This design was run with a modified .lib file in place of the original IHP SG13G2 PDK's. Gate delays, capacitances and power were changed (see the excerpt below), so these are not the results of the original IHP SG13G2. The PDK's .lef, .gds and wire RC files are unchanged.

File: src/rtl/alu_pkg.sv
// alu_pkg -- constants shared by the ALU and its iterative multiply/divide
// unit: the opcode values for MUL and DIV, the final iteration index of the
// 32-step loop, and the FSM state encoding.
package alu_pkg;

  localparam logic [4:0] OP_MUL    = 5'd2;
  localparam logic [4:0] OP_DIV    = 5'd3;

  // RUN performs one iteration per cycle; this is the index of the last one.
  localparam logic [4:0] LAST_ITER = 5'd31;

  typedef enum logic [1:0] {
    ST_IDLE = 2'd0,
    ST_RUN  = 2'd1,
    ST_FIX  = 2'd2,
    ST_DONE = 2'd3
  } state_e;

endpackage

File: src/rtl/alu_muldiv.sv
// alu_muldiv -- iterative signed 32x32 multiply (radix-2 Booth) and signed
// 32/32 divide (restoring, on magnitudes) sharing one 64-bit accumulator.
//
// Ports:
//   clk          rising-edge clock
//   rst          synchronous active-high reset
//   start        operation request, sampled only while idle
//   OpCode[4:0]  2 = MUL, 3 = DIV, anything else completes at once with C = 0
//   A[31:0]      multiplicand / dividend, captured when start is accepted
//   B[31:0]      multiplier / divisor, captured when start is accepted
//   busy         high whenever the FSM is not idle
//   done         one-cycle pulse when C is valid
//   C[63:0]      MUL: {hi, lo}; DIV: {remainder, quotient}; held until next done
//   div_by_zero  set with done for DIV by zero, held with C
//
// Iterative ops take 32 RUN cycles plus one FIX cycle, so done is seen 34
// cycles after start is sampled; DIV by zero and unknown opcodes skip
// straight to DONE and finish one cycle after start.
module alu_muldiv
  import alu_pkg::*;
(
  input  logic        clk,
  input  logic        rst,
  input  logic        start,
  input  logic [4:0]  OpCode,
  input  logic [31:0] A,
  input  logic [31:0] B,
  output logic        busy,
  output logic        done,
  output logic [63:0] C,
  output logic        div_by_zero
);

  state_e      state_q, state_d;
  logic [4:0]  cnt_q, cnt_d;
  logic [4:0]  op_q, op_d;
  logic [31:0] a_q, a_d;
  logic [31:0] b_q, b_d;
  logic [63:0] acc_q, acc_d;
  logic        q1_q, q1_d;
  logic [63:0] c_q, c_d;
  logic        dbz_q, dbz_d;

  logic [31:0] quo_fix, rem_fix;

  // Two's-complement magnitude; 32'h80000000 maps to itself, which is the
  // correct unsigned magnitude 2^31.
  function automatic logic [31:0] mag32(input logic [31:0] v);
    return v[31] ? (~v + 32'd1) : v;
  endfunction

  function automatic logic [31:0] cond_neg(input logic [31:0] v, input logic neg);
    return neg ? (~v + 32'd1) : v;
  endfunction

  // One Booth step on {hi, lo, q-1}. The add/subtract is done at 33 bits so
  // that hi - (-2^31) cannot overflow; the arithmetic shift then brings the
  // high half back into 32 bits.
  function automatic logic [64:0] booth_step(input logic [63:0] acc,
                                             input logic        q1,
                                             input logic [31:0] mcand);
    logic [32:0] hi;
    hi = {acc[63], acc[63:32]};
    case ({acc[0], q1})
      2'b01:   hi = hi + {mcand[31], mcand};
      2'b10:   hi = hi - {mcand[31], mcand};
      default: hi = hi;
    endcase
    return {hi, acc[31:1], acc[0]};
  endfunction

  // One restoring step on {rem, quo}: shift left, trial-subtract the divisor
  // from the partial remainder, keep the difference when it is non-negative.
  function automatic logic [63:0] restore_step(input logic [63:0] acc,
                                               input logic [31:0] dvsr);
    logic [32:0] rem_sh;
    logic [32:0] trial;
    rem_sh = acc[63:31];
    trial  = rem_sh - {1'b0, dvsr};
    if (!trial[32]) begin
      return {trial[31:0], acc[30:0], 1'b1};
    end
    return {rem_sh[31:0], acc[30:0], 1'b0};
  endfunction

  // Sign correction for DIV: quotient negative when operand signs differ,
  // remainder follows the dividend. -2^31 / -1 wraps back to 32'h80000000.
  assign quo_fix = cond_neg(acc_q[31:0], a_q[31] ^ b_q[31]);
  assign rem_fix = cond_neg(acc_q[63:32], a_q[31]);

  always_ff @(posedge clk) begin
    if (rst) begin
      state_q <= ST_IDLE;
      cnt_q   <= '0;
      op_q    <= '0;
      a_q     <= '0;
      b_q     <= '0;
      acc_q   <= '0;
      q1_q    <= 1'b0;
      c_q     <= '0;
      dbz_q   <= 1'b0;
    end else begin
      state_q <= state_d;
      cnt_q   <= cnt_d;
      op_q    <= op_d;
      a_q     <= a_d;
      b_q     <= b_d;
      acc_q   <= acc_d;
      q1_q    <= q1_d;
      c_q     <= c_d;
      dbz_q   <= dbz_d;
    end
  end

  always_comb begin
    state_d = state_q;
    cnt_d   = cnt_q;
    op_d    = op_q;
    a_d     = a_q;
    b_d     = b_q;
    acc_d   = acc_q;
    q1_d    = q1_q;
    c_d     = c_q;
    dbz_d   = dbz_q;

    unique case (state_q)
      ST_IDLE: begin
        if (start) begin
          a_d   = A;
          b_d   = B;
          op_d  = OpCode;
          cnt_d = '0;
          q1_d  = 1'b0;
          if (OpCode == OP_MUL) begin
            acc_d   = {32'b0, B};
            state_d = ST_RUN;
          end else if (OpCode == OP_DIV && B != 32'd0) begin
            acc_d   = {32'b0, mag32(A)};
            state_d = ST_RUN;
          end else if (OpCode == OP_DIV) begin
            c_d     = {A, 32'hFFFF_FFFF};
            dbz_d   = 1'b1;
            state_d = ST_DONE;
          end else begin
            c_d     = '0;
            dbz_d   = 1'b0;
            state_d = ST_DONE;
          end
        end
      end

      ST_RUN: begin
        if (op_q == OP_MUL) begin
          {acc_d, q1_d} = booth_step(acc_q, q1_q, a_q);
        end else begin
          acc_d = restore_step(acc_q, mag32(b_q));
        end
        cnt_d = cnt_q + 5'd1;
        if (cnt_q == LAST_ITER) begin
          state_d = ST_FIX;
        end
      end

      ST_FIX: begin
        c_d     = (op_q == OP_MUL) ? acc_q : {rem_fix, quo_fix};
        dbz_d   = 1'b0;
        state_d = ST_DONE;
      end

      ST_DONE: begin
        state_d = ST_IDLE;
      end

      default: begin
        state_d = ST_IDLE;
      end
    endcase

    busy        = (state_q != ST_IDLE);
    done        = (state_q == ST_DONE);
    C           = c_q;
    div_by_zero = dbz_q;
  end

endmodule

File: config.mk
export PLATFORM = ihp-sg13g2
export DESIGN_NAME = alu_muldiv
export DESIGN_NICKNAME = d
export VERILOG_FILES = /design/src/rtl/alu_pkg.sv /design/src/rtl/alu_muldiv.sv
export SDC_FILE = /design/constraint.sdc
export NUM_CORES = 1
export LEC_CHECK = 0
export CAP_MARGIN = 40
export CORE_MARGIN = 20
export CORE_UTILIZATION = 62
export DETAILED_ROUTE_END_ITERATION = 7
export DONT_BUFFER_PORTS = 1
export LIB_FILES = /design/modified/sg13g2_stdcell_typ_1p20V_25C.lib
export PLACE_DENSITY = 0.76
export SLEW_MARGIN = 10
export SYNTH_ARGS = -nofsm -noshare
export SYNTH_HDL_FRONTEND = slang
export SYNTH_SLANG_ARGS = --single-unit
File: constraint.sdc
create_clock -name clk -period 4.7 [get_ports clk]
set_clock_uncertainty 0.1 [all_clocks]
set_input_delay 0.94 -clock clk [delete_from_list [all_inputs] [get_ports clk]]
set_output_delay 0.94 -clock clk [all_outputs]
set_load 0.01 [all_outputs]
File: ihp-sg13g2_excerpts/config.mk
# Excerpt of ihp-sg13g2/config.mk
# A value set with ?= is a default, which the design's own settings replace.
export DONT_USE_CELLS += \
sg13g2_lgcp_1 \
sg13g2_sighold \
sg13g2_slgcp_1 \
sg13g2_dfrbp_2
export IO_PLACER_V ?= Metal2
export IO_PLACER_H ?= Metal3
export CORE_MARGIN ?= 17.5
export PLACE_DENSITY ?= 0.65
export MIN_ROUTING_LAYER    ?= Metal2
export MAX_ROUTING_LAYER    ?= Metal5
File: ihp-sg13g2_excerpts/tech.lef
# Excerpt of ihp-sg13g2/lef/sg13g2_tech.lef
LAYER Metal2
  TYPE ROUTING ;
  DIRECTION VERTICAL ;
  PITCH 0.48 ;
  WIDTH 0.20 ;
END Metal2
LAYER Metal3
  TYPE ROUTING ;
  DIRECTION HORIZONTAL ;
  PITCH 0.42 ;
  WIDTH 0.20 ;
END Metal3
LAYER Metal4
  TYPE ROUTING ;
  DIRECTION VERTICAL ;
  PITCH 0.48 ;
  WIDTH 0.20 ;
END Metal4
LAYER Metal5
  TYPE ROUTING ;
  DIRECTION HORIZONTAL ;
  PITCH 0.42 ;
  WIDTH 0.20 ;
END Metal5
# Excerpt of ihp-sg13g2/lef/sg13g2_stdcell.lef
SITE CoreSite
  CLASS CORE ;
  SIZE 0.48 BY 3.78 ;
END CoreSite
File: ihp-sg13g2_excerpts/setRC.tcl
# Excerpt of ihp-sg13g2/setRC.tcl
# Resistance in kohm and capacitance in pF, per um of wire. Final timing uses extracted values instead.
set_layer_rc -layer Metal2 -resistance 2.53519E-03 -capacitance 1.69121E-04
set_layer_rc -layer Metal3 -resistance 1.54329E-03 -capacitance 1.82832E-04
set_layer_rc -layer Metal4 -resistance 6.31424E-04 -capacitance 1.66454E-04
set_layer_rc -layer Metal5 -resistance 6.84051E-04 -capacitance 8.57431E-05
set_wire_rc -signal -resistance 2.07259E-03 -capacitance 1.73072E-04
set_wire_rc -clock -resistance 2.48603E-03 -capacitance 1.44812E-04
File: ihp-sg13g2_excerpts/modified/cells.lib
/* modified .lib: these are not the original PDK's values */
/* An excerpt, not the whole library; the values are the modified ones that the flow read. Cells:
   for some kinds of gate, the type with the most total area after synthesis of the first run. It
   also covers part of the worst setup path after synthesis of the first run. Some of that path's
   arcs have their delay table, with only the index points near the path's slews and loads. Where
   several tables fit an arc's edges, the slowest sets its delay; tables that set no delay on this
   path are left out. Further tables are examples, with their first few index points only. Other
   cells, attributes and tables are omitted. */
/* /design/modified/sg13g2_stdcell_typ_1p20V_25C.lib (modified) */
library (sg13g2_stdcell_typ_1p20V_25C) {
  delay_model : table_lookup;
  capacitive_load_unit (1,pf);
  leakage_power_unit : "1pW";
  time_unit : "1ns";
  voltage_unit : "1V";
  nom_voltage : 1.2;
  power_lut_template (POWER_7x7ds1) {
    variable_1 : input_transition_time;
    variable_2 : total_output_net_capacitance;
  }
  lu_table_template (TIMING_DELAY_7x7ds1) {
    variable_1 : input_net_transition;
    variable_2 : total_output_net_capacitance;
  }
  power_lut_template (passive_POWER_7x1ds1) {
    variable_1 : input_transition_time;
  }
  cell (sg13g2_a21oi_1) {
    area : 9.072;
    cell_leakage_power : 85.8578;
    pin (Y) {
      direction : "output";
      function : "!((A1*A2)+B1)";
      internal_power () {
        related_pin : "B1";
        rise_power (POWER_7x7ds1) {
          index_1 ("0.0186, 0.0966, 0.174");
          index_2 ("0.001, 0.0234, 0.039");
          values ( \
            "0.0020284, 0.00243311, 0.00239577", \
            "0.00197463, 0.00220801, 0.00225145", \
            "0.00211392, 0.00213877, 0.00219259" \
          );
        }
      }
    }
    pin (A1) {
      direction : "input";
      capacitance : 0.00295364;
      rise_capacitance : 0.0029262;
      fall_capacitance : 0.00298108;
    }
    pin (A2) {
      direction : "input";
      capacitance : 0.0029885;
      rise_capacitance : 0.0030339;
      fall_capacitance : 0.0029431;
    }
    pin (B1) {
      direction : "input";
      capacitance : 0.00282072;
      rise_capacitance : 0.00288982;
      fall_capacitance : 0.00275163;
    }
  }
  cell (sg13g2_a221oi_1) {
    area : 14.5152;
    pin (Y) {
      direction : "output";
      function : "!((A1*A2)+(B1*B2)+C1)";
      timing () {
        related_pin : "C1";
        timing_sense : negative_unate;
        timing_type : combinational;
        when : "(!A1 * !A2 * B1 * !B2)";
        cell_rise (TIMING_DELAY_7x7ds1) {
          index_1 ("0.0186, 0.0966");
          index_2 ("0.001, 0.0234, 0.039");
          values ( \
            "0.0663106, 0.248395, 0.37245", \
            "0.0972644, 0.283596, 0.408194" \
          );
        }
      }
    }
    pin (A1) {
      direction : "input";
      capacitance : 0.00290722;
      rise_capacitance : 0.00288242;
      fall_capacitance : 0.00293201;
    }
    pin (A2) {
      direction : "input";
      capacitance : 0.00294242;
      rise_capacitance : 0.00298974;
      fall_capacitance : 0.00289511;
    }
    pin (B1) {
      direction : "input";
      capacitance : 0.00286604;
      rise_capacitance : 0.00285789;
      fall_capacitance : 0.00287419;
    }
    pin (B2) {
      direction : "input";
      capacitance : 0.00296018;
      rise_capacitance : 0.00302354;
      fall_capacitance : 0.00289682;
    }
    pin (C1) {
      direction : "input";
      capacitance : 0.00279878;
      rise_capacitance : 0.0028747;
      fall_capacitance : 0.00272286;
    }
  }
  cell (sg13g2_and3_1) {
    area : 12.7008;
    cell_leakage_power : 162.795;
    pin (X) {
      direction : "output";
      function : "(A*B*C)";
      timing () {
        related_pin : "A";
        timing_sense : positive_unate;
        timing_type : combinational;
        cell_rise (TIMING_DELAY_7x7ds1) {
          index_1 ("0.0186, 0.0966, 0.174");
          index_2 ("0.001, 0.0234");
          values ( \
            "0.11777, 0.216815", \
            "0.159427, 0.259142", \
            "0.189752, 0.291478" \
          );
        }
      }
    }
    pin (A) {
      direction : "input";
      capacitance : 0.00225679;
      rise_capacitance : 0.00225045;
      fall_capacitance : 0.00226312;
    }
    pin (B) {
      direction : "input";
      capacitance : 0.00223782;
      rise_capacitance : 0.00227531;
      fall_capacitance : 0.00220034;
    }
    pin (C) {
      direction : "input";
      capacitance : 0.00224501;
      rise_capacitance : 0.00229318;
      fall_capacitance : 0.00219683;
    }
  }
  cell (sg13g2_buf_1) {
    area : 7.2576;
    cell_leakage_power : 119.142;
    pin (X) {
      direction : "output";
      function : "A";
      timing () {
        related_pin : "A";
        timing_sense : positive_unate;
        timing_type : combinational;
        cell_fall (TIMING_DELAY_7x7ds1) {
          index_1 ("0.0186, 0.0966, 0.174");
          index_2 ("0.001, 0.0234, 0.039");
          values ( \
            "0.0389967, 0.0798393, 0.105653", \
            "0.0632562, 0.105181, 0.131043", \
            "0.0780115, 0.120963, 0.146906" \
          );
        }
      }
    }
    pin (A) {
      direction : "input";
      capacitance : 0.00149384;
      rise_capacitance : 0.0015132;
      fall_capacitance : 0.00147447;
    }
  }
  cell (sg13g2_dfrbpq_1) {
    area : 48.9888;
    cell_leakage_power : 709.617;
    pin (Q) {
      direction : "output";
      function : "IQ";
      timing () {
        related_pin : "CLK";
        timing_sense : non_unate;
        timing_type : rising_edge;
        cell_rise (TIMING_DELAY_7x7ds1) {
          index_1 ("0.0186, 0.0966, 0.174");
          index_2 ("0.001, 0.0234, 0.039");
          values ( \
            "0.146933, 0.208263, 0.24898", \
            "0.18225, 0.24412, 0.284946", \
            "0.206379, 0.268135, 0.308951" \
          );
        }
      }
    }
    pin (CLK) {
      direction : "input";
      capacitance : 0.00204956;
      rise_capacitance : 0.00219732;
      fall_capacitance : 0.00187718;
      internal_power () {
        rise_power (passive_POWER_7x1ds1) {
          index_1 ("0.0186, 0.0966, 0.174");
          values ( \
            "0.00950025, 0.00916803, 0.00919073" \
          );
        }
      }
    }
    pin (D) {
      direction : "input";
      capacitance : 0.00105052;
      rise_capacitance : 0.00104305;
      fall_capacitance : 0.00105799;
    }
    pin (RESET_B) {
      direction : "input";
      capacitance : 0.00376413;
      rise_capacitance : 0.00377148;
      fall_capacitance : 0.003758;
    }
    ff (IQ,IQN) {
      clear : "RESET_B'";
      clocked_on : "CLK";
      next_state : "D";
    }
  }
  cell (sg13g2_inv_1) {
    area : 5.4432;
    cell_leakage_power : 85.6844;
    pin (Y) {
      direction : "output";
      function : "!(A)";
      timing () {
        related_pin : "A";
        timing_sense : negative_unate;
        timing_type : combinational;
        cell_rise (TIMING_DELAY_7x7ds1) {
          index_1 ("0.0186, 0.0966, 0.174");
          index_2 ("0.001, 0.0234");
          values ( \
            "0.0261172, 0.107819", \
            "0.0505884, 0.161771", \
            "0.0628133, 0.204508" \
          );
        }
      }
    }
    pin (A) {
      direction : "input";
      capacitance : 0.00252336;
      rise_capacitance : 0.0025689;
      fall_capacitance : 0.00247782;
    }
  }
  cell (sg13g2_mux2_1) {
    area : 18.144;
    cell_leakage_power : 270.973;
    pin (X) {
      direction : "output";
      function : "(!S*A0)+(S*A1)";
      timing () {
        related_pin : "A0";
        timing_sense : positive_unate;
        timing_type : combinational;
        cell_rise (TIMING_DELAY_7x7ds1) {
          index_1 ("0.0186, 0.0966, 0.174");
          index_2 ("0.001, 0.0234");
          values ( \
            "0.0606548, 0.114873", \
            "0.08792, 0.142394", \
            "0.106474, 0.161633" \
          );
        }
      }
    }
    pin (A0) {
      direction : "input";
      capacitance : 0.00197419;
      rise_capacitance : 0.00200434;
      fall_capacitance : 0.00194404;
    }
    pin (A1) {
      direction : "input";
      capacitance : 0.00204807;
      rise_capacitance : 0.0020781;
      fall_capacitance : 0.00201805;
    }
    pin (S) {
      direction : "input";
      capacitance : 0.00358572;
      rise_capacitance : 0.00361858;
      fall_capacitance : 0.00355286;
    }
  }
  cell (sg13g2_nand2_1) {
    area : 7.2576;
    cell_leakage_power : 73.121;
    pin (Y) {
      direction : "output";
      function : "!(A*B)";
      internal_power () {
        related_pin : "B";
        rise_power (POWER_7x7ds1) {
          index_1 ("0.0186, 0.0966, 0.174");
          index_2 ("0.001, 0.0234");
          values ( \
            "0.00184142, 0.0019807", \
            "0.00169741, 0.0018522", \
            "0.00180724, 0.00179398" \
          );
        }
      }
    }
    pin (A) {
      direction : "input";
      capacitance : 0.00259734;
      rise_capacitance : 0.00263488;
      fall_capacitance : 0.0025598;
    }
    pin (B) {
      direction : "input";
      capacitance : 0.00268031;
      rise_capacitance : 0.00278643;
      fall_capacitance : 0.00257418;
    }
  }
  cell (sg13g2_nand2b_1) {
    area : 9.072;
    pin (Y) {
      direction : "output";
      function : "!(!A_N*B)";
      timing () {
        related_pin : "B";
        timing_sense : negative_unate;
        timing_type : combinational;
        cell_fall (TIMING_DELAY_7x7ds1) {
          index_1 ("0.0966, 0.174, 0.3294");
          index_2 ("0.001, 0.0234");
          values ( \
            "0.0697328, 0.191481", \
            "0.0859855, 0.226667", \
            "0.107169, 0.284738" \
          );
        }
      }
    }
    pin (A_N) {
      direction : "input";
      capacitance : 0.00201796;
      rise_capacitance : 0.00204489;
      fall_capacitance : 0.00199103;
    }
    pin (B) {
      direction : "input";
      capacitance : 0.00272283;
      rise_capacitance : 0.00282934;
      fall_capacitance : 0.00261634;
    }
  }
  cell (sg13g2_nor2_1) {
    area : 7.2576;
    cell_leakage_power : 135.995;
    pin (Y) {
      direction : "output";
      function : "!(A+B)";
    }
    pin (A) {
      direction : "input";
      capacitance : 0.00301027;
      rise_capacitance : 0.00298206;
      fall_capacitance : 0.00303849;
    }
    pin (B) {
      direction : "input";
      capacitance : 0.00288987;
      rise_capacitance : 0.00296284;
      fall_capacitance : 0.00281689;
    }
  }
  cell (sg13g2_nor3_1) {
    area : 9.072;
    pin (Y) {
      direction : "output";
      function : "!(A+B+C)";
      timing () {
        related_pin : "C";
        timing_sense : negative_unate;
        timing_type : combinational;
        cell_fall (TIMING_DELAY_7x7ds1) {
          index_1 ("0.0186, 0.0966");
          index_2 ("0.001, 0.0234, 0.039");
          values ( \
            "0.0207618, 0.0637771, 0.0926654", \
            "0.0412584, 0.103915, 0.135439" \
          );
        }
      }
    }
    pin (A) {
      direction : "input";
      capacitance : 0.00298087;
      rise_capacitance : 0.00294043;
      fall_capacitance : 0.0030213;
    }
    pin (B) {
      direction : "input";
      capacitance : 0.00299204;
      rise_capacitance : 0.00298252;
      fall_capacitance : 0.00300156;
    }
    pin (C) {
      direction : "input";
      capacitance : 0.00286977;
      rise_capacitance : 0.00294642;
      fall_capacitance : 0.00279313;
    }
  }
  cell (sg13g2_nor4_2) {
    area : 21.7728;
    pin (Y) {
      direction : "output";
      function : "!(A+B+C+D)";
      timing () {
        related_pin : "D";
        timing_sense : negative_unate;
        timing_type : combinational;
        cell_rise (TIMING_DELAY_7x7ds1) {
          index_1 ("0.0186, 0.0966");
          index_2 ("0.001, 0.0468");
          values ( \
            "0.0541713, 0.295725", \
            "0.0752874, 0.318012" \
          );
        }
      }
    }
    pin (A) {
      direction : "input";
      capacitance : 0.00570129;
      rise_capacitance : 0.00563543;
      fall_capacitance : 0.00576715;
    }
    pin (B) {
      direction : "input";
      capacitance : 0.00565999;
      rise_capacitance : 0.00564281;
      fall_capacitance : 0.00567715;
    }
    pin (C) {
      direction : "input";
      capacitance : 0.00561534;
      rise_capacitance : 0.00564315;
      fall_capacitance : 0.00558753;
    }
    pin (D) {
      direction : "input";
      capacitance : 0.00547863;
      rise_capacitance : 0.00566149;
      fall_capacitance : 0.00529577;
    }
  }
  cell (sg13g2_o21ai_1) {
    area : 9.072;
    cell_leakage_power : 182.362;
    pin (Y) {
      direction : "output";
      function : "!((A1+A2)*B1)";
      timing () {
        related_pin : "A1";
        timing_sense : negative_unate;
        timing_type : combinational;
        cell_rise (TIMING_DELAY_7x7ds1) {
          index_1 ("0.0186, 0.0966");
          index_2 ("0.001, 0.0234, 0.039");
          values ( \
            "0.0568153, 0.190083, 0.281336", \
            "0.0810461, 0.217627, 0.309121" \
          );
        }
      }
    }
    pin (A1) {
      direction : "input";
      capacitance : 0.00252866;
      rise_capacitance : 0.00259813;
      fall_capacitance : 0.00245919;
    }
    pin (A2) {
      direction : "input";
      capacitance : 0.00250545;
      rise_capacitance : 0.00264566;
      fall_capacitance : 0.00236525;
    }
    pin (B1) {
      direction : "input";
      capacitance : 0.00240722;
      rise_capacitance : 0.00247472;
      fall_capacitance : 0.00233973;
    }
  }
  cell (sg13g2_or2_1) {
    area : 9.072;
    cell_leakage_power : 97.6607;
    pin (X) {
      direction : "output";
      function : "(A+B)";
    }
    pin (A) {
      direction : "input";
      capacitance : 0.00202437;
      rise_capacitance : 0.00201663;
      fall_capacitance : 0.00203212;
    }
    pin (B) {
      direction : "input";
      capacitance : 0.00188364;
      rise_capacitance : 0.00192615;
      fall_capacitance : 0.00184112;
    }
  }
  cell (sg13g2_or3_1) {
    area : 12.7008;
    pin (X) {
      direction : "output";
      function : "(A+B+C)";
      timing () {
        related_pin : "C";
        timing_sense : positive_unate;
        timing_type : combinational;
        cell_fall (TIMING_DELAY_7x7ds1) {
          index_1 ("0.0186, 0.0966");
          index_2 ("0.001, 0.0234, 0.039");
          values ( \
            "0.144179, 0.239821, 0.288983", \
            "0.18087, 0.277345, 0.32612" \
          );
        }
      }
    }
    pin (A) {
      direction : "input";
      capacitance : 0.00212727;
      rise_capacitance : 0.00213594;
      fall_capacitance : 0.0021186;
    }
    pin (B) {
      direction : "input";
      capacitance : 0.00207266;
      rise_capacitance : 0.00210279;
      fall_capacitance : 0.00204252;
    }
    pin (C) {
      direction : "input";
      capacitance : 0.00197053;
      rise_capacitance : 0.0020495;
      fall_capacitance : 0.00189156;
    }
  }
  cell (sg13g2_tiehi) {
    area : 7.2576;
    cell_leakage_power : 69.6793;
    pin (L_HI) {
      direction : "output";
      function : "1";
    }
  }
  cell (sg13g2_xnor2_1) {
    area : 14.5152;
    cell_leakage_power : 294.098;
    pin (Y) {
      direction : "output";
      function : "!(A^B)";
    }
    pin (A) {
      direction : "input";
      capacitance : 0.00427256;
      rise_capacitance : 0.00429778;
      fall_capacitance : 0.00424734;
    }
    pin (B) {
      direction : "input";
      capacitance : 0.00386712;
      rise_capacitance : 0.0038833;
      fall_capacitance : 0.00385093;
    }
  }
  cell (sg13g2_xor2_1) {
    area : 14.5152;
    pin (X) {
      direction : "output";
      function : "(A^B)";
      timing () {
        related_pin : "B";
        timing_sense : non_unate;
        timing_type : combinational;
        cell_rise (TIMING_DELAY_7x7ds1) {
          index_1 ("0.0186, 0.0966");
          index_2 ("0.001, 0.0234");
          values ( \
            "0.0458496, 0.166636", \
            "0.0698045, 0.195921" \
          );
        }
      }
    }
    pin (A) {
      direction : "input";
      capacitance : 0.00436641;
      rise_capacitance : 0.00441837;
      fall_capacitance : 0.00431443;
    }
    pin (B) {
      direction : "input";
      capacitance : 0.00390306;
      rise_capacitance : 0.00396475;
      fall_capacitance : 0.00384138;
    }
  }
}
(results with the modified .lib)
* Use of the excerpt's cells after synthesis of the first run
Cells by type:
- dfrbpq_1 | count 206, area 10091.7 µm²
- nand2_1 | count 422, area 3062.7 µm²
- a21oi_1 | count 327, area 2966.5 µm²
- xnor2_1 | count 192, area 2786.9 µm²
- buf_1 | count 343, area 2489.4 µm²
- nor2_1 | count 338, area 2453.1 µm²
- o21ai_1 | count 202, area 1832.5 µm²
- a221oi_1 | count 94, area 1364.4 µm²
- xor2_1 | count 88, area 1277.3 µm²
- nor3_1 | count 67, area 607.8 µm²
- and3_1 | count 43, area 546.1 µm²
- inv_1 | count 78, area 424.6 µm²
- nand2b_1 | count 37, area 335.7 µm²
- or2_1 | count 28, area 254.0 µm²
- nor4_2 | count 11, area 239.5 µm²
- or3_1 | count 17, area 215.9 µm²
- mux2_1 | count 9, area 163.3 µm²
- tiehi | count 1, area 7.3 µm²
- other types (22) | count 441, area 4954.1 µm²
- total | count 2944, area 36072.8 µm²

* Cell delays on the worst setup path before layout of the first run
Ideal clock, no wire load.
Start of the path: kind input to register, input arrival 0.9400 ns
Arc by arc:
- buf_2 | timing arc A->X, edge in and out fall->fall, input transition 0.0000 ns, fanout 6, output load 0.0165 pF, arc delay 0.0541 ns
- or4_1 | timing arc B->X, edge in and out fall->fall, input transition 0.0279 ns, fanout 1, output load 0.0017 pF, arc delay 0.2396 ns
- buf_2 | timing arc A->X, edge in and out fall->fall, input transition 0.0486 ns, fanout 3, output load 0.0107 pF, arc delay 0.0652 ns
- nor4_2 | timing arc D->Y, edge in and out fall->rise, input transition 0.0227 ns, fanout 3, output load 0.0086 pF, arc delay 0.0952 ns
- nand4_1 | timing arc D->Y, edge in and out rise->fall, input transition 0.1172 ns, fanout 3, output load 0.0071 pF, arc delay 0.1864 ns
- nor4_1 | timing arc D->Y, edge in and out fall->rise, input transition 0.1352 ns, fanout 2, output load 0.0081 pF, arc delay 0.1672 ns
- nand2b_2 | timing arc B->Y, edge in and out rise->fall, input transition 0.1791 ns, fanout 3, output load 0.0103 pF, arc delay 0.1033 ns
- nor3_2 | timing arc C->Y, edge in and out fall->rise, input transition 0.0786 ns, fanout 2, output load 0.0081 pF, arc delay 0.0844 ns
- nand2b_2 | timing arc B->Y, edge in and out rise->fall, input transition 0.0827 ns, fanout 3, output load 0.0077 pF, arc delay 0.0709 ns
- nor3_1 | timing arc C->Y, edge in and out fall->rise, input transition 0.0536 ns, fanout 2, output load 0.0081 pF, arc delay 0.1135 ns
- nand2b_2 | timing arc B->Y, edge in and out rise->fall, input transition 0.1243 ns, fanout 3, output load 0.0077 pF, arc delay 0.0820 ns
- nor3_1 | timing arc C->Y, edge in and out fall->rise, input transition 0.0611 ns, fanout 2, output load 0.0058 pF, arc delay 0.0975 ns
- nand2b_1 | timing arc B->Y, edge in and out rise->fall, input transition 0.1014 ns, fanout 3, output load 0.0068 pF, arc delay 0.1027 ns
- or3_1 | timing arc C->X, edge in and out fall->fall, input transition 0.0696 ns, fanout 1, output load 0.0015 pF, arc delay 0.1702 ns
- buf_1 | timing arc A->X, edge in and out fall->fall, input transition 0.0386 ns, fanout 3, output load 0.0068 pF, arc delay 0.0559 ns
- or3_1 | timing arc C->X, edge in and out fall->fall, input transition 0.0236 ns, fanout 1, output load 0.0017 pF, arc delay 0.1495 ns
- buf_2 | timing arc A->X, edge in and out fall->fall, input transition 0.0389 ns, fanout 3, output load 0.0107 pF, arc delay 0.0619 ns
- nor3_2 | timing arc C->Y, edge in and out fall->rise, input transition 0.0225 ns, fanout 2, output load 0.0052 pF, arc delay 0.0580 ns
- nor2b_1 | timing arc B_N->Y, edge in and out rise->rise, input transition 0.0620 ns, fanout 2, output load 0.0058 pF, arc delay 0.1034 ns
- nor2_1 | timing arc B->Y, edge in and out rise->fall, input transition 0.0601 ns, fanout 1, output load 0.0038 pF, arc delay 0.0361 ns
- xor2_1 | timing arc B->X, edge in and out fall->rise, input transition 0.0430 ns, fanout 1, output load 0.0030 pF, arc delay 0.0640 ns
- nor3_1 | timing arc C->Y, edge in and out rise->fall, input transition 0.0494 ns, fanout 1, output load 0.0027 pF, arc delay 0.0328 ns
- a221oi_1 | timing arc C1->Y, edge in and out fall->rise, input transition 0.0339 ns, fanout 1, output load 0.0028 pF, arc delay 0.0873 ns
- nand2b_1 | timing arc B->Y, edge in and out rise->fall, input transition 0.1169 ns, fanout 1, output load 0.0030 pF, arc delay 0.0852 ns
- a21oi_1 | timing arc A1->Y, edge in and out fall->rise, input transition 0.0487 ns, fanout 1, output load 0.0010 pF, arc delay 0.0622 ns
At the end point: data arrival time 3.3686 ns, data required time 4.4824 ns, setup slack 1.1138 ns

(results with the modified .lib)
==> reports/results.ini, run 1 <==
[routing]
drt-vias-per-instance=6.693
vias=19837
wl_per_cell_um=27.99
wl_metal4_mm=5.797
wl_metal2_mm=38.84
final_antenna_net_count=0
wl_mm=82.97
drtPass1Iterations=5
metal3_length_mm=38.19
drc=0
drt-initial-drc-count=1497

[final_layout]
drive_gt1_share_pct=3.003
final_area_um2=36800
nNetsFinal=3034
fin_util_pct=64.14
areaGrowthSynthToFinish_pct=2.017
n_antenna_cell=0

[sta]
period_needed_ns=4.204
rsz0062_at_grt=no
hold-worst-slack_ns=0.1828
slew-limit-headroom_pct=80.74
tightest_slew_ns=0.4830
hold_viol=0
setup_ws_ns=0.4960
final-max-slew-violation-count=0
drv_fanout=0
finalSetupViolations=0
finalSetupTns_ns=0
max_freq_ghz=0.2379
fin_crit_sh_pct=89.45

[placement]
place_ws_ns=0.6144
dp_hpwl_mm=66.71
portBuffers=0
place_area_um2=35390
gp_congestion=0.5400

[worst_setup_path]
cpMaxStageDelayCell=and3_1
critPathLaunchType=flop
worstPathCellList=or3_1 > nor4_2 > nand4_1 > buf_1 > nor4_2 > and3_1 > nand3_1 > or3_1 > o21ai_1 > xor2_1 > nand2_2 > a21oi_1 > nand2b_1 > nor2_1 > a221oi_1 > nand2_1 > buf_1 > buf_1 > nor3_1 > xnor2_1 > o21ai_1 > a21oi_1
critPathKind=flop to flop
cp.arrival_ns=4.18
worst_path_most_repeated_cell=buf_1
cp.buffers_inverters=3
path_delay_family=simple AND/OR/NAND/NOR gates
worstSetupPathDepth=22
worstSetupEndpointType=flop
r2r_cells=22
required_ns=4.67
crit_path_max_incr_delay_ns=0.36
worstPathMaxFanout=8

[clock_network]
cts_tree=done
cts-root-buf=buf_8
cts_hold_buffers=0
ctsResizeCount=0
clkTransAtPathRegs_ns=0.02
cts_sinks=206
clock_latency_ns=0.19
cts_setup_buffers=0
clock_path_buffers=3
numCtsBuffers=31
htree_levels=2

[global_routing]
grt_usage_pct=13.33
antenna_found_initial=0
grt_pass1_vias=18757
grt_overflow=0
grt_max_degree=208
grt_pass1_wl_mm=127.4

[synthesis]
synth_warnings=1
synth_area_um2=36080
ys_types=40
synth-simple-area-share_pct=27.69
synth-seq-cells=206
synthMuxAreaShare_pct=0.4527
netlist_instances=2944
synth_comb_area_leader=simple AND/OR/NAND/NOR gates
syn_area_per_cell_um2=12.25
synthXorXnorAreaFrac_pct=11.27
ys_seq_area_share_pct=27.98
synth_compound_area_share_pct=20.56

[worst_hold_path]
whs_path_depth=2
hp-class=flop to flop

[power_and_ir_drop]
ir_drop_v=0.007259
cellLeakagePower_nw=1726
powerDensity_nw_per_um2=179.0

[floorplan]
num_rows=63
die_area_um2=79080
n_tap_cell=0
core_um2=57380
die_w_um=281.2
start_util_pct=62.87
pin_count=139
fp.dieH_um=281.2

[flow_run]
drv_cap=0

[outcome]
status=complete, no violations

==> final cells by class <==
cell class / count / area [um2]
multi-input cells: 2200 / 21640
fillers: 3106 / 20580
flip-flops and latches: 206 / 10090
repair buffers: 229 / 1664
tie cells: 206 / 1495
clock buffers: 35 / 1417
inverters: 88 / 497.1
==> registers in the layout, indices dropped and copies added (netlist names) <==
signal and cells:
div_by_zero 1, acc_q 64, a_q 32, C 64, cnt_q 5, q1_q 1, b_q 32, op_q 5
state_q 2
==> cell usage after synthesis <==
cell type | instances | area share [%]
a221oi_1 | 94 | 3.8
a22oi_1 | 76 | 2.3
xnor2_1 | 192 | 7.7
inv_1 | 78 | 1.2
nor2b_1 | 32 | 0.80
o21ai_1 | 202 | 5.1
and4_1 | 3 | 0.12
nor3_1 | 67 | 1.7
nor2_1 | 338 | 6.8
or4_1 | 15 | 0.60
nor3_2 | 8 | 0.36
or3_1 | 17 | 0.60
nand2_2 | 4 | 0.12
tiehi | 1 | 0.020
a21oi_2 | 4 | 0.16
a21o_2 | 2 | 0.080
nand2b_1 | 37 | 0.93
nand2_1 | 422 | 8.5
nor2_2 | 9 | 0.27
buf_4 | 25 | 1.0
buf_1 | 343 | 6.9
buf_8 | 5 | 0.33
mux2_1 | 9 | 0.45
nor4_1 | 20 | 0.60
or2_1 | 28 | 0.70
nand3_1 | 63 | 1.6
nand4_1 | 16 | 0.48
nand2b_2 | 4 | 0.16
a21oi_1 | 327 | 8.2
dfrbpq_1 | 206 | 28
inv_2 | 10 | 0.20
a21o_1 | 27 | 0.95
nor4_2 | 11 | 0.66
and2_1 | 28 | 0.70
xor2_1 | 88 | 3.5
nand3b_1 | 13 | 0.46
buf_16 | 5 | 0.63
or2_2 | 1 | 0.030
and3_1 | 43 | 1.5
buf_2 | 71 | 1.8
==> per-layer routing <==
layer	up-vias	share of wire, %	GRT usage (%)
Metal1	9762	-	-
Metal2	9157	47	31.72
Metal3	887	46	21.91
Metal4	31	7.0	0.7862
Metal5	-	0.17	0
==> cells in the final DEF, fill, tap and decap left out, types with 4 or more instances in the layout <==
| cell | instances |
|---|---|
| a21oi_2 | 4 |
| nand2_1 | 422 |
| mux2_1 | 9 |
| xnor2_1 | 192 |
| a21o_1 | 27 |
| a221oi_1 | 94 |
| o21ai_1 | 202 |
| nor4_1 | 20 |
| nand3_1 | 63 |
| buf_8 | 5 |
| nor2b_1 | 32 |
| or2_1 | 28 |
| nor2_2 | 9 |
| buf_1 | 228 |
| nand2_2 | 4 |
| dfrbpq_1 | 206 |
| nand2b_1 | 37 |
| tiehi | 206 |
| nor4_2 | 11 |
| or3_1 | 17 |
| a21oi_1 | 327 |
| nand4_1 | 16 |
| a22oi_1 | 76 |
| inv_1 | 78 |
| inv_2 | 10 |
| nand3b_1 | 13 |
| nor3_1 | 67 |
| xor2_1 | 88 |
| buf_16 | 28 |
| and2_1 | 28 |
| nor2_1 | 338 |
| nand2b_2 | 4 |
| or4_1 | 15 |
| nor3_2 | 8 |
| and3_1 | 43 |
==> worst min-delay path: cells and delay by family (launching register included) <==
family | cells | cell delay (ns)
compound gates | 1 | 0.06
flops | 1 | 0.16
simple gates | 1 | 0.04
==> kinds of logic after synthesis <==
family,after synthesis
XOR/XNOR,280
AO/OA/AOI/OAI,732
other,1
flip-flops,206
multiplexers,9
AND/OR/NAND/NOR,1179
buffers and inverters,537
==> worst paths after layout <==
kind         startpoint  slack (ns)   endpoint
max reg2reg      b_q[8]        0.50  acc_q[40]
min reg2reg     op_q[1]        0.18    op_q[1]
min             op_q[1]        0.18    op_q[1]
max              b_q[8]        0.50  acc_q[40]
==> stage by stage <==
step	power [W]	cells
finish	0.006589	2964
global route	0.006927	2964
CTS	0.006535	2964
detailed placement	0.004724	2929
global placement	0.004659	2929
floorplan	0.004465	3149
==> where the power goes <==
part	switching [W]	internal, W
clock network	0.000438	0.00137
logic	0.00145	0.000988
registers	0.000135	0.00221
total	0.00202	0.00457
(Power assumes the default switching activity.)
==> run 2, diff against run 1 <==
--- a/config.mk
+++ b/config.mk
@@ -6,6 +6,7 @@
 export NUM_CORES = 1
 export LEC_CHECK = 0
 export CAP_MARGIN = 40
+export CORE_ASPECT_RATIO = 0.75
 export CORE_MARGIN = 20
 export CORE_UTILIZATION = 62
 export DETAILED_ROUTE_END_ITERATION = 7
(results with the modified .lib)
==> run 2 against run 1 <==
Die area grew 0.25%. Critical path depth is the same. Hold slack gained 0.00075 ns. Critical endpoint is now acc_q[35]. Register-to-register slack lost 0.04 ns. Utilization grew 0.87 points. Highest routed layer unchanged.
==> reports/results.ini, run 2 (synthesis gave the netlist of run 1 again) <==
[sta]
period_needed_ns=4.241
drv_fanout=0
finalSetupViolations=0
tightest_slew_ns=0.5913
final-max-slew-violation-count=0
fin_crit_sh_pct=90.23
max_freq_ghz=0.2358
hold_viol=0
slew-limit-headroom_pct=76.42
rsz0062_at_grt=no
finalSetupTns_ns=0

[clock_network]
cts_tree=done
cts-root-buf=buf_16
clock_path_buffers=3
cts_sinks=206
clock_latency_ns=0.17
ctsResizeCount=0
clkTransAtPathRegs_ns=0.02
numCtsBuffers=31
htree_levels=2

[final_layout]
nNetsFinal=3032
final_common_cell=nand2_1
most-common-layout-cells=nand2_1, nor2_1, a21oi_1
drive_gt1_share_pct=3.006
n_antenna_cell=0
areaGrowthSynthToFinish_pct=2.223

[power_and_ir_drop]
finalPower_w=0.006733
powerDensity_nw_per_um2=182.6
comb_power_share_pct=36.6
ir_drop_v=0.005924
cellLeakagePower_nw=1682
switchingPower_w=0.002066
swShare_pct=30.68
p_int_w=0.004665
seq_power_share_pct=34.8
p_clk_share_pct=28.6

[global_routing]
grt_pass1_vias=19082
grt_overflow=0
grt_pass1_wl_mm=131.7
grt_usage_pct=13.76
grt_max_degree=208
antenna_found_initial=0

[placement]
gp_congestion=0.6006
portBuffers=0
dp_hpwl_mm=68.30

[worst_setup_path]
required_ns=4.65
worstSetupEndpointType=flop
worst-r2r-setup-slack_ns=0.46
critPathKind=flop to flop
critPathLaunchType=flop
worstPathMaxFanout=7
cp.arrival_ns=4.19

[floorplan]
fp.dieH_um=248.9
core_um2=56730
start_util_pct=63.59
num_rows=54
die_w_um=318.5
die_area_um2=79280
pin_count=139
n_tap_cell=0

[routing]
drc=0
wl_mm=86.03
final_antenna_net_count=0
drt-initial-drc-count=1419
vias=20006
drtPass1Iterations=5
wl_per_cell_um=29.05
drt-vias-per-instance=6.757

[outcome]
status=complete, no violations

[flow_run]
drv_cap=0

[worst_hold_path]
hp-class=flop to flop

run 2: cell count changes in the layout (fill, tap and decap cells not counted):
cell    before  now
buf_1      228  225
buf_4        2    0
inv_2       10   11
buf_2        1    2
buf_16      28   33
buf_8        5    0
run 2: what timing repair did:
action / in CTS / in global routing
hold endpoints to repair: 0 / 0
hold buffers: 0 / 0
setup buffers: 0 / 3
setup endpoints to repair: 0 / 12
run 2: per-layer routing:
metal | GRT usage [%] | wire length [um] | vias up
Metal1 | - | - | 9734
Metal2 | 32.61 | 40150 | 9283
Metal3 | 22.85 | 39830 | 980
Metal4 | 0.6865 | 6012 | 9
Metal5 | 0 | 36 | -
run 2: power groups by stage:
stage | logic [W] | clock network (W) | registers, W
after floorplan | 0.00222 | 0 | 0.00224
after global placement | 0.00232 | 0 | 0.00235
after global routing | 0.00271 | 0.00199 | 0.00236
final | 0.00246 | 0.00193 | 0.00234
after CTS | 0.00241 | 0.00192 | 0.00234
after detailed placement | 0.00239 | 0 | 0.00235
run 2: worst paths after layout:
path | start | to | depth (start not counted)
worst max-delay path | b_q[1] | acc_q[35] | 22
worst min-delay path | op_q[4] | op_q[4] | 2
worst max register to register | b_q[1] | acc_q[35] | 22
worst min register to register | op_q[4] | op_q[4] | 2
run 2: metrics by stage:
step / hold WS (ns) / utilization (%) / cells / setup slack (ns) / instance area (um2)
final: 0.1836 / 65.01 / 2961 / 0.4590 / 36880
after global routing: 0.2029 / 65.01 / 2961 / 0.1240 / 36880
after CTS: 0.1903 / 64.97 / 2958 / 0.2687 / 36850
after detailed placement: 0.1861 / 62.31 / 2924 / 0.2805 / 35350
after global placement: 0.1836 / 62.31 / 2924 / 0.4548 / 35350
after floorplan: 0.1688 / - / 3149 / 1.114 / 37560
run 2: critical path, cell delays in order, from the launching register on:
cell      delay, ns
dfrbpq_1       0.22
buf_1          0.14
nand2b_1       0.14
a21oi_1        0.10
a221oi_1       0.33
a21o_2         0.23
o21ai_1        0.10
a221oi_1       0.29
o21ai_1        0.16
a21oi_2        0.10
nand3_1        0.26
a221oi_1       0.32
nand2b_1       0.16
o21ai_1        0.13
nor4_2         0.14
nor3_1         0.08
a221oi_1       0.18
nand2_1        0.38
buf_1          0.19
nor2_1         0.09
xnor2_1        0.10
nand2_1        0.09
a21oi_1        0.09
run 2: area by class of cell:
class | instances | area [um2]
tie cells | 206 | 1495
clock inverters | 1 | 7.258
clock buffers | 33 | 1497
flip-flops and latches | 206 | 10090
multi-input cells | 2200 | 21640
inverters | 88 | 497.1
repair buffers | 227 | 1651
fillers | 2997 | 19850
==> run 3, diff against run 2 <==
--- a/config.mk
+++ b/config.mk
@@ -13,7 +13,6 @@
 export DONT_BUFFER_PORTS = 1
 export LIB_FILES = /design/modified/sg13g2_stdcell_typ_1p20V_25C.lib
 export PLACE_DENSITY = 0.76
-export SLEW_MARGIN = 10
 export SYNTH_ARGS = -nofsm -noshare
 export SYNTH_HDL_FRONTEND = slang
 export SYNTH_SLANG_ARGS = --single-unit
==> constraint.sdc (replaced) <==
create_clock -name clk -period 4.2 [get_ports clk]
set_clock_uncertainty 0.1 [all_clocks]
set_input_delay 0.84 -clock clk [delete_from_list [all_inputs] [get_ports clk]]
set_output_delay 0.84 -clock clk [all_outputs]
set_load 0.01 [all_outputs]
(results with the modified .lib)
==> run 3 against run 2 <==
Flip-flop and latch count is the same. Utilization grew 0.25 points. Worst setup slack lost 0.20 ns. Power grew 12%. Critical endpoint is now acc_q[42]. Largest cell class unchanged. Largest power group unchanged. Highest routed layer unchanged.
==> reports/results.ini, run 3 (synthesis gave the netlist of run 1 again) <==
[worst_setup_path]
cp.buffers_inverters=1
critPathKind=flop to flop
worst-r2r-setup-slack_ns=0.26
worstPathCellList=nor4_2 > nand3_1 > a21oi_1 > or3_1 > a221oi_1 > nand3b_1 > a221oi_1 > a21oi_2 > nand3_1 > a221oi_1 > nand2b_1 > o21ai_1 > nor4_2 > or3_1 > a21oi_1 > and2_1 > buf_2 > and3_1 > xnor2_1 > nand2_1 > a21oi_2
r2r_cells=21
worstPathMaxFanout=8
worstSetupEndpointType=flop
reg2reg_from=b_q[2]
critPathLaunchType=flop
cp.arrival_ns=3.89
reg2reg_to=acc_q[42]
crit_path_max_incr_delay_ns=0.31
required_ns=4.15
cpMaxStageDelayCell=nand3_1
path_delay_family=simple AND/OR/NAND/NOR gates
worst_path_most_repeated_cell=a221oi_1

[global_routing]
grt_overflow=0
antenna_found_initial=1
grt_usage_pct=13.68
grt_max_degree=208
grt_pass1_vias=19042
grt_pass1_wl_mm=131.0

[worst_hold_path]
hp-class=flop to flop
hp-start=op_q[1]
holdPathEnd=op_q[1]
whs_path_depth=2

[routing]
drt-vias-per-instance=6.710
vias=19981
wl_mm=84.82
metal3_length_mm=38.39
drc=0
wl_metal4_mm=6.337
final_antenna_net_count=0
drtPass1Iterations=5
drt-initial-drc-count=1573
wl_per_cell_um=28.48
wl_metal2_mm=39.50

[clock_network]
clkTransAtPathRegs_ns=0.02
clock_latency_ns=0.17
numCtsBuffers=31
cts_hold_buffers=0
cts_setup_buffers=0
clock_path_buffers=3
htree_levels=2
cts_sinks=206
ctsResizeCount=0
cts-root-buf=buf_16
cts_tree=done

[final_layout]
seq_area_um2=10090
multi_input_area_um2=21640
drive_gt1_share_pct=3.056
most-common-layout-cells=nand2_1, nor2_1, a21oi_1
fillers=3051
areaGrowthSynthToFinish_pct=2.610
n_antenna_cell=0
final_common_cell=nand2_1
nNetsFinal=3048

[placement]
gp_congestion=0.5892
place_ws_ns=0.2125
portBuffers=0
dp_hpwl_mm=67.66

[sta]
finalSetupTns_ns=0
final-max-slew-violation-count=0
hold-worst-slack_ns=0.1914
period_needed_ns=3.940
hold_viol=0
tightest_slew_ns=0.5716
fin_crit_sh_pct=93.81
slew-limit-headroom_pct=77.20
finalSetupViolations=0
rsz0062_at_grt=no
max_freq_ghz=0.2538
setup_ws_ns=0.2602
drv_fanout=0

[floorplan]
die_area_um2=79280
pin_count=139
start_util_pct=63.59
n_tap_cell=0
num_rows=54
fp.dieH_um=248.9
die_w_um=318.5
core_um2=56730

[flow_run]
drv_cap=0

[power_and_ir_drop]
cellLeakagePower_nw=1662
ir_drop_v=0.008057
powerDensity_nw_per_um2=204.6

[outcome]
status=complete, no violations

[run 3: layout make-up]
| cell class | instances | share of cell area (%) |
|---|---|---|
| clock buffers | 35 | 4.122 |
| inverters | 88 | 1.343 |
| multi-input cells | 2200 | 58.46 |
| flip-flops and latches | 206 | 27.26 |
| tie cells | 206 | 4.039 |
| repair buffers | 243 | 4.779 |
[run 3: through the flow]
stage	std cells	utilization [%]	cell area, um2	power, W
global route	2978	65.25	37020	0.007946
global placement	2939	62.51	35460	0.005245
detailed placement	2939	62.51	35460	0.005326
floorplan	3149	-	37560	0.004996
CTS	2974	65.20	36990	0.007510
finish	2978	65.25	37020	0.007573
[run 3: power breakdown]
group          internal [W]  total [W]  switching, W
clock network       0.00166    0.00218      0.000518
logic               0.00113    0.00278       0.00164
registers           0.00248    0.00262      0.000142
[run 3: worst max path at each step]
stage           start   endpoint  slack [ns]  cells past startpoint
2_1_floorplan    A[1]  acc_q[30]        0.71                     25
3_3_place_gp   b_q[8]  acc_q[42]        0.37                     20
3_5_place_dp   b_q[8]  acc_q[42]        0.21                     20
4_1_cts        b_q[8]  acc_q[42]        0.20                     20
5_1_grt        b_q[7]  acc_q[32]      0.0001                     23
6_report       b_q[2]  acc_q[42]        0.26                     21
[run 3: layer usage]
metal   part of all wire [%]  GRT usage, %
Metal2                    47         32.92
Metal3                    45         21.96
Metal4                   7.5        0.8432
Metal5                  0.69        0.2351
[run 3: worst reg2reg max path, stage by stage, from the launching register on]
cell and delay, ns:
dfrbpq_1 0.22, nor4_2 0.21, nand3_1 0.31, a21oi_1 0.21, or3_1 0.17, a221oi_1 0.10
nand3b_1 0.23, a221oi_1 0.27, a21oi_2 0.13, nand3_1 0.12, a221oi_1 0.16, nand2b_1 0.15
o21ai_1 0.18, nor4_2 0.08, or3_1 0.26, a21oi_1 0.12, and2_1 0.24, buf_2 0.15
and3_1 0.18, xnor2_1 0.09, nand2_1 0.10, a21oi_2 0.07
